File: src/rtl/load_value_scheduler_if.sv
// ----------------------------------------------------------------------------
// load_value_scheduler_if
// Groups the host write channel, the counter-side reload signals and the
// status outputs of load_value_scheduler into a single bundle.
//   master : host / counter side (drives Wr_Valid, Wr_Data, Count, Underrun_Clr)
//   slave  : scheduler side      (drives Wr_Ready, Load_Value_Valid,
//                                 Load_Value, Fifo_Level, Underrun)
// ----------------------------------------------------------------------------
interface load_value_scheduler_if #(
   parameter int WIDTH = 4,
   parameter int DEPTH = 4
);
   localparam int LW = $clog2(DEPTH + 1);

   logic             Wr_Valid;
   logic [WIDTH-1:0] Wr_Data;
   logic             Wr_Ready;
   logic [WIDTH-1:0] Count;
   logic             Load_Value_Valid;
   logic [WIDTH-1:0] Load_Value;
   logic [LW-1:0]    Fifo_Level;
   logic             Underrun;
   logic             Underrun_Clr;

   modport master (
      output Wr_Valid, Wr_Data, Count, Underrun_Clr,
      input  Wr_Ready, Load_Value_Valid, Load_Value, Fifo_Level, Underrun
   );

   modport slave (
      input  Wr_Valid, Wr_Data, Count, Underrun_Clr,
      output Wr_Ready, Load_Value_Valid, Load_Value, Fifo_Level, Underrun
   );
endinterface

File: src/rtl/load_value_scheduler.sv
// ----------------------------------------------------------------------------
// load_value_scheduler
// Buffers host-supplied load values in a small FIFO and hands the oldest one
// to a downstream counter each time the counter reaches TRIGGER. A reload
// request that finds the FIFO empty raises a sticky Underrun flag.
//
// Ports
//   Clk   : single clock, rising edge
//   Rst_l : asynchronous active-low reset
//   bus   : load_value_scheduler_if.slave
//           Wr_Valid/Wr_Data/Wr_Ready  host write handshake
//           Count                      downstream counter value
//           Load_Value_Valid/Load_Value one-cycle load strobe and value
//           Fifo_Level                 number of stored words
//           Underrun/Underrun_Clr      sticky empty-reload flag and its clear
// ----------------------------------------------------------------------------
module load_value_scheduler #(
   parameter int               WIDTH   = 4,
   parameter int               DEPTH   = 4,
   parameter logic [WIDTH-1:0] TRIGGER = {WIDTH{1'b1}}
) (
   input logic                  Clk,
   input logic                  Rst_l,
   load_value_scheduler_if.slave bus
);

   localparam int LW = $clog2(DEPTH + 1);
   localparam int PW = (DEPTH > 1) ? $clog2(DEPTH) : 1;

   logic [WIDTH-1:0] r_mem [DEPTH];
   logic [PW-1:0]    r_wr_ptr;
   logic [PW-1:0]    r_rd_ptr;
   logic [LW-1:0]    r_level;
   logic             r_match_q;
   logic             r_lv_valid;
   logic [WIDTH-1:0] r_lv;
   logic             r_underrun;

   logic w_match;
   logic w_hit;
   logic w_empty;
   logic w_wr_ready;
   logic w_push;
   logic w_pop;

   // Ready depends only on the registered level, never on this cycle's inputs.
   assign w_wr_ready = (r_level != LW'(DEPTH));
   assign w_empty    = (r_level == '0);
   assign w_push     = bus.Wr_Valid && w_wr_ready;

   // Rising-edge detect on the trigger compare: a Count parked at TRIGGER
   // requests only one reload.
   assign w_match = (bus.Count == TRIGGER);
   assign w_hit   = w_match && !r_match_q;

   // Pop decision uses the pre-edge level, so a word written on this edge
   // can never be the one popped on this edge.
   assign w_pop = w_hit && !w_empty;

   // NOTE: storage array has no reset; level and pointers define which
   // entries are meaningful, so clearing the RAM would only cost flops.
   always_ff @(posedge Clk) begin
      if (w_push) begin
         r_mem[r_wr_ptr] <= bus.Wr_Data;
      end
   end

   // NOTE: sequential state uses non-blocking assignments so every register
   // samples pre-edge values regardless of statement order.
   always_ff @(posedge Clk or negedge Rst_l) begin
      if (!Rst_l) begin
         r_wr_ptr   <= '0;
         r_rd_ptr   <= '0;
         r_level    <= '0;
         r_match_q  <= 1'b0;
         r_lv_valid <= 1'b0;
         r_lv       <= '0;
         r_underrun <= 1'b0;
      end else begin
         r_match_q  <= w_match;
         r_lv_valid <= w_pop;

         // Pointers wrap naturally because DEPTH is a power of two.
         if (w_push) begin
            r_wr_ptr <= r_wr_ptr + PW'(1);
         end
         if (w_pop) begin
            r_rd_ptr <= r_rd_ptr + PW'(1);
            r_lv     <= r_mem[r_rd_ptr];
         end

         case ({w_push, w_pop})
            2'b10:   r_level <= r_level + LW'(1);
            2'b01:   r_level <= r_level - LW'(1);
            default: r_level <= r_level;
         endcase

         // A new underrun on the same edge as a clear wins.
         if (w_hit && w_empty) begin
            r_underrun <= 1'b1;
         end else if (bus.Underrun_Clr) begin
            r_underrun <= 1'b0;
         end
      end
   end

   assign bus.Wr_Ready         = w_wr_ready;
   assign bus.Load_Value_Valid = r_lv_valid;
   assign bus.Load_Value       = r_lv;
   assign bus.Fifo_Level       = r_level;
   assign bus.Underrun         = r_underrun;

endmodule
File: src/flat_wrapper.sv
// flat-port wrapper written by rule: the top's interface ports become plain ports
module load_value_scheduler_flat 
#(
   parameter int               WIDTH   = 4,
   parameter int               DEPTH   = 4,
   parameter logic [WIDTH-1:0] TRIGGER = {WIDTH{1'b1}}
)
  (Clk, Rst_l, bus_Wr_Valid, bus_Wr_Data, bus_Count, bus_Underrun_Clr, bus_Wr_Ready, bus_Load_Value_Valid, bus_Load_Value, bus_Fifo_Level, bus_Underrun);
  load_value_scheduler_if #(.WIDTH(WIDTH), .DEPTH(DEPTH)) bus_i ();
  input logic Clk;
  input logic Rst_l;
  input wire logic [$bits(bus_i.Wr_Valid)-1:0] bus_Wr_Valid;
  input wire logic [$bits(bus_i.Wr_Data)-1:0] bus_Wr_Data;
  input wire logic [$bits(bus_i.Count)-1:0] bus_Count;
  input wire logic [$bits(bus_i.Underrun_Clr)-1:0] bus_Underrun_Clr;
  output wire logic [$bits(bus_i.Wr_Ready)-1:0] bus_Wr_Ready;
  output wire logic [$bits(bus_i.Load_Value_Valid)-1:0] bus_Load_Value_Valid;
  output wire logic [$bits(bus_i.Load_Value)-1:0] bus_Load_Value;
  output wire logic [$bits(bus_i.Fifo_Level)-1:0] bus_Fifo_Level;
  output wire logic [$bits(bus_i.Underrun)-1:0] bus_Underrun;
  assign bus_i.Wr_Valid = bus_Wr_Valid;
  assign bus_i.Wr_Data = bus_Wr_Data;
  assign bus_i.Count = bus_Count;
  assign bus_i.Underrun_Clr = bus_Underrun_Clr;
  assign bus_Wr_Ready = bus_i.Wr_Ready;
  assign bus_Load_Value_Valid = bus_i.Load_Value_Valid;
  assign bus_Load_Value = bus_i.Load_Value;
  assign bus_Fifo_Level = bus_i.Fifo_Level;
  assign bus_Underrun = bus_i.Underrun;
  load_value_scheduler #(.WIDTH(WIDTH), .DEPTH(DEPTH), .TRIGGER(TRIGGER)) u_core (.Clk(Clk), .Rst_l(Rst_l), .bus(bus_i));
endmodule
File: config.mk
export PLATFORM = ihp-sg13g2
export DESIGN_NAME = load_value_scheduler_flat
export DESIGN_NICKNAME = d
export VERILOG_FILES = /design/src/rtl/load_value_scheduler_if.sv /design/src/rtl/load_value_scheduler.sv /design/src/flat_wrapper.sv
export SDC_FILE = /design/constraint.sdc
export NUM_CORES = 1
export LEC_CHECK = 0
export ABC_AREA = 1
export BUFFER_PORTS_ARGS = -buffer_cell sg13g2_buf_4
export CORE_MARGIN = 24
export CORE_UTILIZATION = 55
export CTS_CLUSTER_DIAMETER = 80
export DETAILED_ROUTE_END_ITERATION = 10
export PLACE_DENSITY = 0.8
export SKIP_LAST_GASP = 1
export SLEW_MARGIN = 20
export SYNTH_ARGS = -nofsm -noshare
export SYNTH_HDL_FRONTEND = slang
export SYNTH_SLANG_ARGS = --single-unit
File: constraint.sdc
create_clock -name Clk -period 0.92 [get_ports Clk]
set_input_delay 0.092 -clock Clk [delete_from_list [all_inputs] [get_ports Clk]]
set_output_delay 0.092 -clock Clk [all_outputs]
set_load 0.1 [all_outputs]
==> results of run 1 <==
through the flow:
stage / cell area [um^2] / std cells / hold slack, ps / setup slack, ps / TNS, ps
4_1_cts: 3123 / 205 / 20.74 / -13.82 / -27.66
3_5_place_dp: 2987 / 188 / 255.2 / 5.082 / 0
3_3_place_gp: 2987 / 188 / 248.4 / 42.59 / 0
2_1_floorplan: 2598 / 160 / 173.4 / -375.9 / -6801
6_report: 3193 / 211 / 29.35 / -33.38 / -65.18
5_1_grt: 3193 / 211 / 1.578 / -137.4 / -1008
layer usage:
| metal | vias to the layer above | track usage | wire length [um] |
|---|---|---|---|
| Metal1 | 605 | - | - |
| Metal2 | 519 | 0.1356 | 2220 |
| Metal3 | 58 | 0.07684 | 1978 |
| Metal4 | 0 | 0 | 298 |
| Metal5 | - | 0 | 0 |
kinds of logic (layout without fill, tap and decap cells):
| family | after synthesis | count (layout) | synth area share |
|---|---|---|---|
| xor+xnor | 5 | 5 | 0.02930 |
| simple gates | 48 | 48 | 0.1604 |
| mux | 4 | 4 | 0.02930 |
| compound gates | 37 | 37 | 0.1355 |
| other cells | 1 | 16 | 0.002930 |
| flops | 30 | 30 | 0.5934 |
| buf+inv | 20 | 71 | 0.04908 |
power by group through the flow:
stage / registers (mW) / clock network [mW] / logic (mW)
after floorplan: 3.24 / 0 / 0.810
after global placement: 2.75 / 0 / 1.80
after detailed placement: 2.77 / 0 / 1.86
after CTS: 2.74 / 0.568 / 1.89
after global routing: 2.79 / 0.635 / 2.11
final: 2.74 / 0.558 / 1.95
what timing repair did:
action,4_1_cts,5_1_grt
setup endpoints to repair,5,22
pin swaps,2,7
setup buffers,1,5
endpoints found under the hold margin,0,1
gates resized for setup,0,5
hold buffers,0,1
state kept, by name (all words and copies together), names as in the netlist:
name,count
u_core.bus.Load_Value_Valid,1
u_core.bus.Load_Value,4
u_core.bus.Underrun,1
u_core.r_mem,16
u_core.r_match_q,1
u_core.bus.Fifo_Level,3
u_core.r_rd_ptr,2
u_core.r_wr_ptr,2
worst paths after layout:
| check | from | endpoint | slack, ps | cells after the start |
|---|---|---|---|---|
| hold / removal | bus_Count[2] | u_core.r_match_q | 30 | 3 |
| max in group asynchronous | Rst_l | u_core.bus.Load_Value_Valid | 650 | 2 |
| setup reg to reg | u_core.bus.Fifo_Level[0] | u_core.bus.Fifo_Level[2] | -30 | 7 |
| setup / recovery | u_core.bus.Fifo_Level[0] | u_core.bus.Fifo_Level[2] | -30 | 7 |
| min in group asynchronous | Rst_l | u_core.bus.Fifo_Level[2] | 80 | 1 |
| hold reg to reg | u_core.r_wr_ptr[0] | u_core.r_wr_ptr[0] | 300 | 1 |
cell usage in the layout (no fill, tap or decap), types with 6 or more instances in the layout:
cell type and instances:
a21oi_1 6, buf_1 16, buf_2 11, buf_4 22
dfrbpq_1 27, inv_1 16, nand2_1 22, nand2_2 8
nor2_1 9, o21ai_1 30, tiehi 16
critical path: stages, from the launching register on:
cell and delay [ps]:
dfrbpq_2 190, nor2_2 90, nand2_2 70, nand2_2 80
nand3_1 170, nand2_1 110, nand2_2 60, a21oi_2 70
final cells by class:
type / instances / share of cell area
clock buffers: 14 / 0.03693
clock inverters: 2 / 0.003409
inverters: 17 / 0.03182
multi-input cells: 94 / 0.2790
flip-flops and latches: 30 / 0.4619
tie cells: 16 / 0.03636
repair buffers: 38 / 0.1506
==> reports/summary.json, run 1 <==
{
  "outcome": {"value": "complete, but fails checks"},
  "failed_checks": {"value": "setup timing"},
  "sinks_on_clock_net": {"value": 30},
  "grt_setup_unrepaired": {"value": "true"},
  "power_per_cell_area": {"value": 1642, "unit": "mW/mm^2"},
  "grt_remaining_overflow": {"value": 0},
  "ff_latch_area": {"value": 0.001475, "unit": "mm^2"},
  "cts_buffer_depth": {"value": 2},
  "detail_route.vias_per_cell": {"value": 5.602},
  "number_of_flip_flops_and_latches_in_the_synthesized_netlist": {"value": 30},
  "relative_area_change_from_synthesis_to_final_layout": {"value": 28.94, "unit": "%"},
  "final_layout_size_suffix_gt1_frac": {"value": 0.2512},
  "power_switching_share": {"value": 0.3403},
  "floorplan.rows": {"value": 17},
  "final_util": {"value": 0.7448},
  "critPathArrivalTime": {"value": 1060, "unit": "ps"},
  "gpl.final_weighted_congestion": {"value": 0.4815},
  "cts_tree": {"value": "built"},
  "final_min_period_over_clock_period": {"value": 1.036},
  "startpoint_type": {"value": "flop"},
  "clkPwrFrac": {"value": 0.106},
  "report.final.slew_viol_count": {"value": 0},
  "maxCapViolations": {"value": 0},
  "synthCells": {"value": 145},
  "synth_seq_area_share": {"value": 0.5934},
  "detail_route.wl_per_cell": {"value": 21.31, "unit": "um"},
  "leading_post_synthesis_cells_by_cell_area": {"value": "dfrbpq_1 (59%), o21ai_1 (11%), nand2_1 (7.0%), inv_1 (3.5%), mux2_1 (2.9%)"},
  "vdd_ir_drop_max": {"value": 11.41, "unit": "mV"},
  "drt.antenna.violating_nets": {"value": 0},
  "worst-path-max-fanout": {"value": 5},
  "final.fill_count": {"value": 191},
  "height_of_the_chip": {"value": 115.1, "unit": "um"},
  "placeableCoreArea": {"value": 0.004287, "unit": "mm^2"},
  "synth_top_area_frac": {"value": 0.5934},
  "die_w": {"value": 115.1, "unit": "um"},
  "vias": {"value": 1182},
  "final-hold-violation-count": {"value": 0},
  "first_global_vias": {"value": 1157},
  "cts.reportedPaths.clkPinSlew": {"value": 50, "unit": "ps"},
  "root_buffer": {"value": "buf_2"},
  "start_util": {"value": 0.5777},
  "clock_insertion_delay_at_the_later_pin_of_the_skew_report": {"value": 230, "unit": "ps"},
  "comb_power_share": {"value": 0.371},
  "max_freq": {"value": 1.049, "unit": "GHz"},
  "synth_area_leader_cell": {"value": "dfrbpq_1"},
  "fanout_violations": {"value": 0},
  "required": {"value": 1020, "unit": "ps"},
  "fin_skew": {"value": 10.85, "unit": "ps"},
  "hold_path_class": {"value": "input pin to flop"},
  "antenna-diode-count": {"value": 0},
  "period_minus_slack": {"value": 953.4, "unit": "ps"},
  "drt_drc_violations_left": {"value": 0},
  "gr-usage-all-layers": {"value": 0.05130},
  "most_frequent_cells_after_synthesis": {"value": "dfrbpq_1 (30), o21ai_1 (30), nand2_1 (24)"},
  "power_report.internal_total": {"value": 3.458, "unit": "mW"},
  "total_power": {"value": 5.242, "unit": "mW"},
  "max_slew_headroom": {"value": 0.9320},
  "first_pass_grt_wire_length": {"value": 7164, "unit": "um"},
  "power_leakage": {"value": 88.26, "unit": "nW"},
  "numCtsBuffers": {"value": 9},
  "drtIter0Drc": {"value": 113},
  "drtPass1Iterations": {"value": 4},
  "critical_path.endpoint_type": {"value": "flop"},
  "nets": {"value": 218},
  "portBuffers": {"value": 21},
  "netlist_area": {"value": 0.002477, "unit": "mm^2"},
  "antenna_found_initial": {"value": 0},
  "fp.dieArea": {"value": 0.01325, "unit": "mm^2"},
  "setup_viol_count_final": {"value": 2},
  "netSwitchingPower": {"value": 1.784, "unit": "mW"},
  "multiInputGateArea": {"value": 890.9, "unit": "um^2"},
  "num_tap_cells": {"value": 0},
  "finalWorstSetupSlack": {"value": -33.38, "unit": "ps"},
  "max_slew.worst_pin.slew": {"value": 170.6, "unit": "ps"},
  "synth-main-ff-cell": {"value": "dfrbpq_1"},
  "synthDistinctLibCells": {"value": 18},
  "cts-htree-levels": {"value": 3},
  "synth.yosys.warnings": {"value": 1},
  "drt_wl_total": {"value": 4497, "unit": "um"},
  "critical_path_class": {"value": "flop to flop"},
  "grt_max_degree": {"value": 9},
  "synth_area_per_cell": {"value": 17.08, "unit": "um^2"},
  "seq_power_share": {"value": 0.523},
  "io-pin-count": {"value": 22},
  "post_detailed_placement_half_perimeter_wirelength": {"value": 3435, "unit": "um"}
}
No activity file was read; power rests on OpenSTA's default activity.
==> run 2, diff against run 1 <==
--- a/config.mk
+++ b/config.mk
@@ -8,10 +8,9 @@
 export ABC_AREA = 1
 export BUFFER_PORTS_ARGS = -buffer_cell sg13g2_buf_4
 export CORE_MARGIN = 24
-export CORE_UTILIZATION = 55
+export CORE_UTILIZATION = 41
 export CTS_CLUSTER_DIAMETER = 80
 export DETAILED_ROUTE_END_ITERATION = 10
-export PLACE_DENSITY = 0.8
 export SKIP_LAST_GASP = 1
 export SLEW_MARGIN = 20
 export SYNTH_ARGS = -nofsm -noshare
==> run 2 against run 1 <==
  * The flow still finishes with violations (setup timing)
  * Fmax rose by 3.4%
  * Total power increased by 3.1%
  * Clock skew shrank 6.4 ps
  * Via count down 8.2%
  * Wire length shrank 4.8%
  * Register-to-register slack better by 30 ps
  * Critical path depth unchanged
  * Global-route usage down 1.1 points
  * Flip-flop and latch count did not move
  * Combinational power down 2%
==> reports/summary.json, run 2 (synthesis results as in run 1) <==
{
  "final_standard_cell_count_with_taps_included_and_fillers_excluded": {"value": 211, "change": "unchanged"},
  "gr-usage-all-layers": {"value": 0.04031, "change": "-0.01099"},
  "metal2_length": {"value": 2404, "unit": "um", "change": "+8.3%"},
  "cts-htree-levels": {"value": 3, "change": "unchanged"},
  "portBuffers": {"value": 21, "change": "unchanged"},
  "drtPass1Iterations": {"value": 4, "change": "unchanged"},
  "sinks_on_clock_net": {"value": 30, "change": "unchanged"},
  "cts_buffer_depth": {"value": 2, "change": "unchanged"},
  "grt_max_degree": {"value": 9, "change": "unchanged"},
  "drt.antenna.violating_nets": {"value": 0, "change": "unchanged"},
  "registers.top_by_ff_count": {"value": "u_core.r_mem"},
  "max_freq": {"value": 1.084, "unit": "GHz", "change": "+3.4%"},
  "first_pass_grt_wire_length": {"value": 6789, "unit": "um", "change": "-5.2%"},
  "num_tap_cells": {"value": 0, "change": "unchanged"},
  "grt_remaining_overflow": {"value": 0, "change": "unchanged"},
  "placeableCoreArea": {"value": 0.005550, "unit": "mm^2", "change": "+29%"},
  "outcome": {"value": "complete, but fails checks"},
  "post_detailed_placement_half_perimeter_wirelength": {"value": 3195, "unit": "um", "change": "-7.0%"},
  "timing.hold.worst.start": {"value": "bus_Count[2]"},
  "critical_path.endpoint_type": {"value": "flop"},
  "failed_checks": {"value": "setup timing"},
  "required": {"value": 1020, "unit": "ps", "change": "about the same"},
  "fanout_violations": {"value": 0, "change": "unchanged"},
  "vias": {"value": 1085, "change": "-8.2%"},
  "fin_skew": {"value": 4.464, "unit": "ps", "change": "-6.383 ps"},
  "wl_metal3": {"value": 1858, "unit": "um", "change": "-6.1%"},
  "worst_r2r_path_depth": {"value": 7, "change": "unchanged"},
  "drt_wl_total": {"value": 4283, "unit": "um", "change": "-4.8%"},
  "worstHoldEndpoint": {"value": "u_core.r_match_q"},
  "detail_route.vias_per_cell": {"value": 5.142, "change": "-8.2%"},
  "drt_drc_violations_left": {"value": 0, "change": "unchanged"},
  "hold_path_depth": {"value": 3, "change": "unchanged"},
  "final_common_cell": {"value": "buf_4"},
  "max_slew_headroom": {"value": 0.9271, "change": "-0.004884"},
  "cts.reportedPaths.clkPinSlew": {"value": 40, "unit": "ps", "change": "about the same"},
  "largest_register_ff_count": {"value": 16, "change": "unchanged"},
  "vdd_ir_drop_max": {"value": 8.687, "unit": "mV", "change": "-24%"},
  "final_min_period_over_clock_period": {"value": 1.003, "change": "-0.03367"},
  "drtIter0Drc": {"value": 65, "change": "-42%"},
  "r2r_end": {"value": "u_core.bus.Fifo_Level[1]"},
  "numCtsBuffers": {"value": 9, "change": "unchanged"},
  "reg2reg_slack": {"value": -2, "unit": "ps", "change": "+30 ps"},
  "final_layout_size_suffix_gt1_frac": {"value": 0.2370, "change": "-0.01422"},
  "maxCapViolations": {"value": 0, "change": "unchanged"},
  "io-pin-count": {"value": 22, "change": "unchanged"},
  "post-route-cell-area": {"value": 0.003230, "unit": "mm^2", "change": "+1.1%"},
  "nets": {"value": 218, "change": "unchanged"},
  "grt_setup_unrepaired": {"value": "true"},
  "finalHoldWorstSlack": {"value": 31.56, "unit": "ps", "change": "+2.211 ps"},
  "height_of_the_chip": {"value": 125.7, "unit": "um", "change": "+9.2%"},
  "setup-tns-final": {"value": -2.400, "unit": "ps", "change": "+62.78 ps"},
  "report.final.slew_viol_count": {"value": 0, "change": "unchanged"},
  "finalWorstSetupSlack": {"value": -2.400, "unit": "ps", "change": "+30.98 ps"},
  "critPathArrivalTime": {"value": 1020, "unit": "ps", "change": "-40 ps"},
  "power_per_cell_area": {"value": 1674, "unit": "mW/mm^2", "change": "+2.0%"},
  "start_util": {"value": 0.4462, "change": "-0.1314"},
  "final_util": {"value": 0.5819, "change": "-0.1629"},
  "final-hold-violation-count": {"value": 0, "change": "unchanged"},
  "startpoint_type": {"value": "flop"},
  "total_power": {"value": 5.406, "unit": "mW", "change": "+3.1%"},
  "hold_path_class": {"value": "input pin to flop"},
  "detailroute.wirelength.metal4": {"value": 21, "unit": "um", "change": "-93%"},
  "place_ws": {"value": -14.89, "unit": "ps", "change": "-19.98 ps"},
  "gpl.final_weighted_congestion": {"value": 0.4896, "change": "+1.7%"},
  "relative_area_change_from_synthesis_to_final_layout": {"value": 30.40, "unit": "%"},
  "worst_r2r_startpoint": {"value": "u_core.bus.Fifo_Level[1]"},
  "first_global_vias": {"value": 1127, "change": "-2.6%"},
  "antenna_found_initial": {"value": 0, "change": "unchanged"},
  "cts_tree": {"value": "built"},
  "most-common-layout-cells": {"value": "buf_4 (32), o21ai_1 (30), dfrbpq_1 (27)"},
  "fp.dieArea": {"value": 0.01581, "unit": "mm^2", "change": "+19%"},
  "placed_area": {"value": 0.002976, "unit": "mm^2", "change": "-0.36%"},
  "floorplan.rows": {"value": 19, "change": "+2"},
  "period_minus_slack": {"value": 922.4, "unit": "ps", "change": "-30.98 ps"},
  "power_leakage": {"value": 163.1, "unit": "nW", "change": "+85%"},
  "critical_path_class": {"value": "flop to flop"},
  "max_slew.worst_pin.slew": {"value": 182.8, "unit": "ps", "change": "+12.25 ps"},
  "dp.cells": {"value": 188, "change": "unchanged"},
  "worst-path-max-fanout": {"value": 4, "change": "-1"},
  "setup_viol_count_final": {"value": 1, "change": "-1"},
  "detail_route.wl_per_cell": {"value": 20.30, "unit": "um", "change": "-4.8%"},
  "die_w": {"value": 125.7, "unit": "um", "change": "+9.2%"},
  "clock_insertion_delay_at_the_later_pin_of_the_skew_report": {"value": 220, "unit": "ps", "change": "about the same"},
  "antenna-diode-count": {"value": 0, "change": "unchanged"},
  "root_buffer": {"value": "buf_4"}
}
==> run 2: cell count changes in the layout (fill, tap and decap cells not counted), sizes merged <==
cell / delta
dlygate4sd3: -1
buf: +1
==> run 2: cell type report <==
class | instances | area, um^2
Clock inverter | 2 | 10.89
Timing Repair Buffer | 38 | 477.2
Inverter | 17 | 97.98
Tie cell | 16 | 116.1
Sequential cell | 30 | 1475
Multi-Input combinational cell | 94 | 885.4
Fill cell | 307 | 2321
Clock buffer | 14 | 166.9
==> run 2: repair_timing <==
action                     CTS  global route
gates resized for setup      0             3
hold buffers                 0             0
setup endpoints to repair    0            21
setup buffers                0             7
==> run 2: where the power goes <==
part | internal, mW | switching [mW]
clock network | 0.424 | 0.329
logic | 0.659 | 1.26
registers | 2.55 | 0.192
==> run 2: worst max-delay path, stage by stage, from the launching register on <==
cell and delay, ps:
dfrbpq_2 190, nor2_2 100, nand2_2 70, nand2_2 60, nand3_1 160, buf_1 120
nand3_1 50, o21ai_1 50
==> run 2: how the worst max path moves through the flow <==
stage                        startpoint  depth (start not counted)                        to
6_report       u_core.bus.Fifo_Level[1]                          7  u_core.bus.Fifo_Level[1]
2_1_floorplan  u_core.bus.Fifo_Level[0]                          6  u_core.bus.Fifo_Level[0]
3_3_place_gp               bus_Count[1]                          7  u_core.bus.Fifo_Level[0]
4_1_cts        u_core.bus.Fifo_Level[1]                          6        u_core.r_mem[3][1]
5_1_grt        u_core.bus.Fifo_Level[1]                          7  u_core.bus.Fifo_Level[1]
3_5_place_dp               bus_Count[1]                          7  u_core.bus.Fifo_Level[0]
==> run 2: layer usage <==
layer / vias up / share of wire / GRT usage
Metal1: 605 / - / -
Metal2: 472 / 0.56 / 0.1048
Metal3: 8 / 0.43 / 0.06154
Metal4: 0 / 0.0049 / 0
Metal5: - / 0 / 0
==> run 3, diff against run 2 <==
--- a/config.mk
+++ b/config.mk
@@ -11,6 +11,7 @@
 export CORE_UTILIZATION = 41
 export CTS_CLUSTER_DIAMETER = 80
 export DETAILED_ROUTE_END_ITERATION = 10
+export SETUP_SLACK_MARGIN = 0.2
 export SKIP_LAST_GASP = 1
 export SLEW_MARGIN = 20
 export SYNTH_ARGS = -nofsm -noshare
==> run 3 against run 2 <==
  * Wire length increased by 8.5%
  * The flow still finishes with violations (setup timing)
  * Largest cell class unchanged
  * Critical path depth unchanged
  * First-iteration DRC count decreased by 29%
  * Combinational power increased by 20%
  * Flip-flop and latch count unchanged
  * Largest power group unchanged
  * Sequential share of layout area decreased by 2.9 points
==> reports/summary.json, run 3 (synthesis results as in run 1) <==
{
  "outcome": {"value": "complete, but fails checks"},
  "failed_checks": {"value": "setup timing"},
  "post_detailed_placement_half_perimeter_wirelength": {"value": 3294, "unit": "um", "change": "+3.1%"},
  "cp_top_family": {"value": "simple AND/OR/NAND/NOR gates"},
  "gpl.final_weighted_congestion": {"value": 0.4890, "change": "-0.12%"},
  "wl_metal3": {"value": 1918, "unit": "um", "change": "+3.2%"},
  "final-hold-violation-count": {"value": 0, "change": "unchanged"},
  "height_of_the_chip": {"value": 125.7, "unit": "um", "change": "unchanged"},
  "dp.cells": {"value": 188, "change": "unchanged"},
  "die_w": {"value": 125.7, "unit": "um", "change": "unchanged"},
  "cp.buffers_inverters": {"value": 0, "change": "-1"},
  "critical_path_class": {"value": "flop to flop"},
  "vdd_ir_drop_max": {"value": 8.085, "unit": "mV", "change": "-6.9%"},
  "floorplan.rows": {"value": 19, "change": "unchanged"},
  "setup_viol_count_final": {"value": 1, "change": "unchanged"},
  "first_global_vias": {"value": 1192, "change": "+5.8%"},
  "nets": {"value": 223, "change": "+2.3%"},
  "sinks_on_clock_net": {"value": 30, "change": "unchanged"},
  "crit_chain": {"value": "nor2_2, nand2_2, nand2_2, nand3_1, nand2_1, nand2_1, a21oi_1"},
  "cts.reportedPaths.clkPinSlew": {"value": 40, "unit": "ps", "change": "about the same"},
  "fp.dieArea": {"value": 0.01581, "unit": "mm^2", "change": "unchanged"},
  "cts_buffer_depth": {"value": 2, "change": "unchanged"},
  "report.final.slew_viol_count": {"value": 0, "change": "unchanged"},
  "final_min_period_over_clock_period": {"value": 1.016, "change": "+0.01363"},
  "numCtsBuffers": {"value": 9, "change": "unchanged"},
  "detail_route.vias_per_cell": {"value": 5.208, "change": "+1.3%"},
  "final_common_cell": {"value": "o21ai_1"},
  "clock_insertion_delay_at_the_later_pin_of_the_skew_report": {"value": 220, "unit": "ps", "change": "about the same"},
  "metal2_length": {"value": 2591, "unit": "um", "change": "+7.8%"},
  "grt_remaining_overflow": {"value": 0, "change": "unchanged"},
  "root_buffer": {"value": "buf_4"},
  "total_power": {"value": 5.811, "unit": "mW", "change": "+7.5%"},
  "finalWorstSetupSlack": {"value": -14.94, "unit": "ps", "change": "-12.54 ps"},
  "max_freq": {"value": 1.070, "unit": "GHz", "change": "-1.3%"},
  "startpoint_type": {"value": "flop"},
  "largest_register_ff_count": {"value": 16, "change": "unchanged"},
  "required": {"value": 1010, "unit": "ps", "change": "about the same"},
  "registers.top_by_ff_count": {"value": "u_core.r_mem"},
  "critical_path.endpoint_type": {"value": "flop"},
  "power_leakage": {"value": 155.8, "unit": "nW", "change": "-4.4%"},
  "hold_path_class": {"value": "input pin to flop"},
  "max_slew_headroom": {"value": 0.9280, "change": "about the same"},
  "maxCapViolations": {"value": 0, "change": "unchanged"},
  "fanout_violations": {"value": 0, "change": "unchanged"},
  "drt_drc_violations_left": {"value": 0, "change": "unchanged"},
  "portBuffers": {"value": 21, "change": "unchanged"},
  "relative_area_change_from_synthesis_to_final_layout": {"value": 39.56, "unit": "%"},
  "most-common-layout-cells": {"value": "o21ai_1 (30), buf_4 (27), dfrbpq_1 (26)"},
  "antenna-diode-count": {"value": 0, "change": "unchanged"},
  "worst-path-max-fanout": {"value": 4, "change": "unchanged"},
  "grt_setup_unrepaired": {"value": "true"},
  "drtPass1Iterations": {"value": 4, "change": "unchanged"},
  "final_standard_cell_count_with_taps_included_and_fillers_excluded": {"value": 216, "change": "+2.4%"},
  "antenna_found_initial": {"value": 0, "change": "unchanged"},
  "start_util": {"value": 0.4462, "change": "unchanged"},
  "max_slew.worst_pin.slew": {"value": 180.5, "unit": "ps", "change": "-2.292 ps"},
  "first_pass_grt_wire_length": {"value": 7171, "unit": "um", "change": "+5.6%"},
  "period_minus_slack": {"value": 934.9, "unit": "ps", "change": "+12.54 ps"},
  "io-pin-count": {"value": 22, "change": "unchanged"},
  "gr-usage-all-layers": {"value": 0.04249, "change": "+0.002179"},
  "cpPeakStageDelay": {"value": 190, "unit": "ps", "change": "about the same"},
  "cts-htree-levels": {"value": 3, "change": "unchanged"},
  "drt_wl_total": {"value": 4646, "unit": "um", "change": "+8.5%"},
  "power_per_cell_area": {"value": 1681, "unit": "mW/mm^2", "change": "+0.44%"},
  "final_layout_size_suffix_gt1_frac": {"value": 0.3102, "change": "+0.07322"},
  "cts_tree": {"value": "built"},
  "placeableCoreArea": {"value": 0.005550, "unit": "mm^2", "change": "unchanged"},
  "detail_route.wl_per_cell": {"value": 21.51, "unit": "um", "change": "+6.0%"},
  "critPathArrivalTime": {"value": 1030, "unit": "ps", "change": "about the same"},
  "drt.antenna.violating_nets": {"value": 0, "change": "unchanged"},
  "drtIter0Drc": {"value": 46, "change": "-29%"},
  "grt_max_degree": {"value": 9, "change": "unchanged"},
  "num_tap_cells": {"value": 0, "change": "unchanged"},
  "detailroute.wirelength.metal4": {"value": 136, "unit": "um", "change": "+550%"},
  "crit_path_top_delay_cell": {"value": "dfrbpq_2"},
  "postCtsHoldBufs": {"value": 0, "change": "unchanged"},
  "vias": {"value": 1125, "change": "+3.7%"},
  "fin_skew": {"value": 7.055, "unit": "ps", "change": "+2.592 ps"}
}
==> run 3: cell count changes in the layout (fill, tap and decap cells not counted), sizes merged <==
| cell | before | now |
|---|---|---|
| buf | 52 | 57 |
==> run 3: path summary, 6_finish.rpt <==
path | from | to | slack (ps) | depth (start not counted)
min reg2reg | u_core.r_wr_ptr[0] | u_core.r_wr_ptr[0] | 290 | 1
max | u_core.bus.Fifo_Level[1] | u_core.bus.Fifo_Level[2] | -10 | 7
min | bus_Underrun_Clr | u_core.bus.Underrun | 20 | 2
min in group asynchronous | Rst_l | u_core.r_rd_ptr[1] | 90 | 1
max in group asynchronous | Rst_l | u_core.bus.Load_Value[1] | 640 | 2
max reg2reg | u_core.bus.Fifo_Level[1] | u_core.bus.Fifo_Level[2] | -10 | 7
==> run 3: what timing repair did <==
item / in CTS / in global routing
setup endpoints to repair: 29 / 35
resized for setup: 11 / 12
pin swaps: 7 / 5
setup buffers: 7 / 5
==> run 3: through the flow <==
step	setup TNS (ps)	area [um^2]	hold WS [ps]	setup slack, ps	utilization
4_1_cts	0	3319	16.75	30.97	0.5979
5_1_grt	-237.8	3456	5.421	-74.78	0.6228
3_5_place_dp	-2.399	3006	249.5	-2.399	0.5417
2_1_floorplan	-6832	2602	173.4	-375.9	-
6_report	-14.94	3456	24.49	-14.94	0.6228
3_3_place_gp	0	3006	248.6	1.596	0.5417
==> run 3: area by class of cell <==
type | count | area (um^2)
clock buffers | 14 | 166.9
clock inverters | 2 | 10.89
fillers | 290 | 2094
inverters | 17 | 103.4
multi-input cells | 94 | 894.5
flip-flops and latches | 30 | 1477
tie cells | 16 | 116.1
repair buffers | 43 | 687.7
==> run 3: per-layer routing <==
metal   share of wire  GRT usage  vias to the layer above
Metal1              -          -                      616
Metal5              0          0                        -
Metal3           0.41    0.06628                       21
Metal4          0.029   0.002649                        0
Metal2           0.56     0.1059                      488
==> run 3: power breakdown <==
group / switching (mW) / internal, mW
clock network: 0.328 / 0.424
registers: 0.216 / 2.55
logic: 1.33 / 0.961
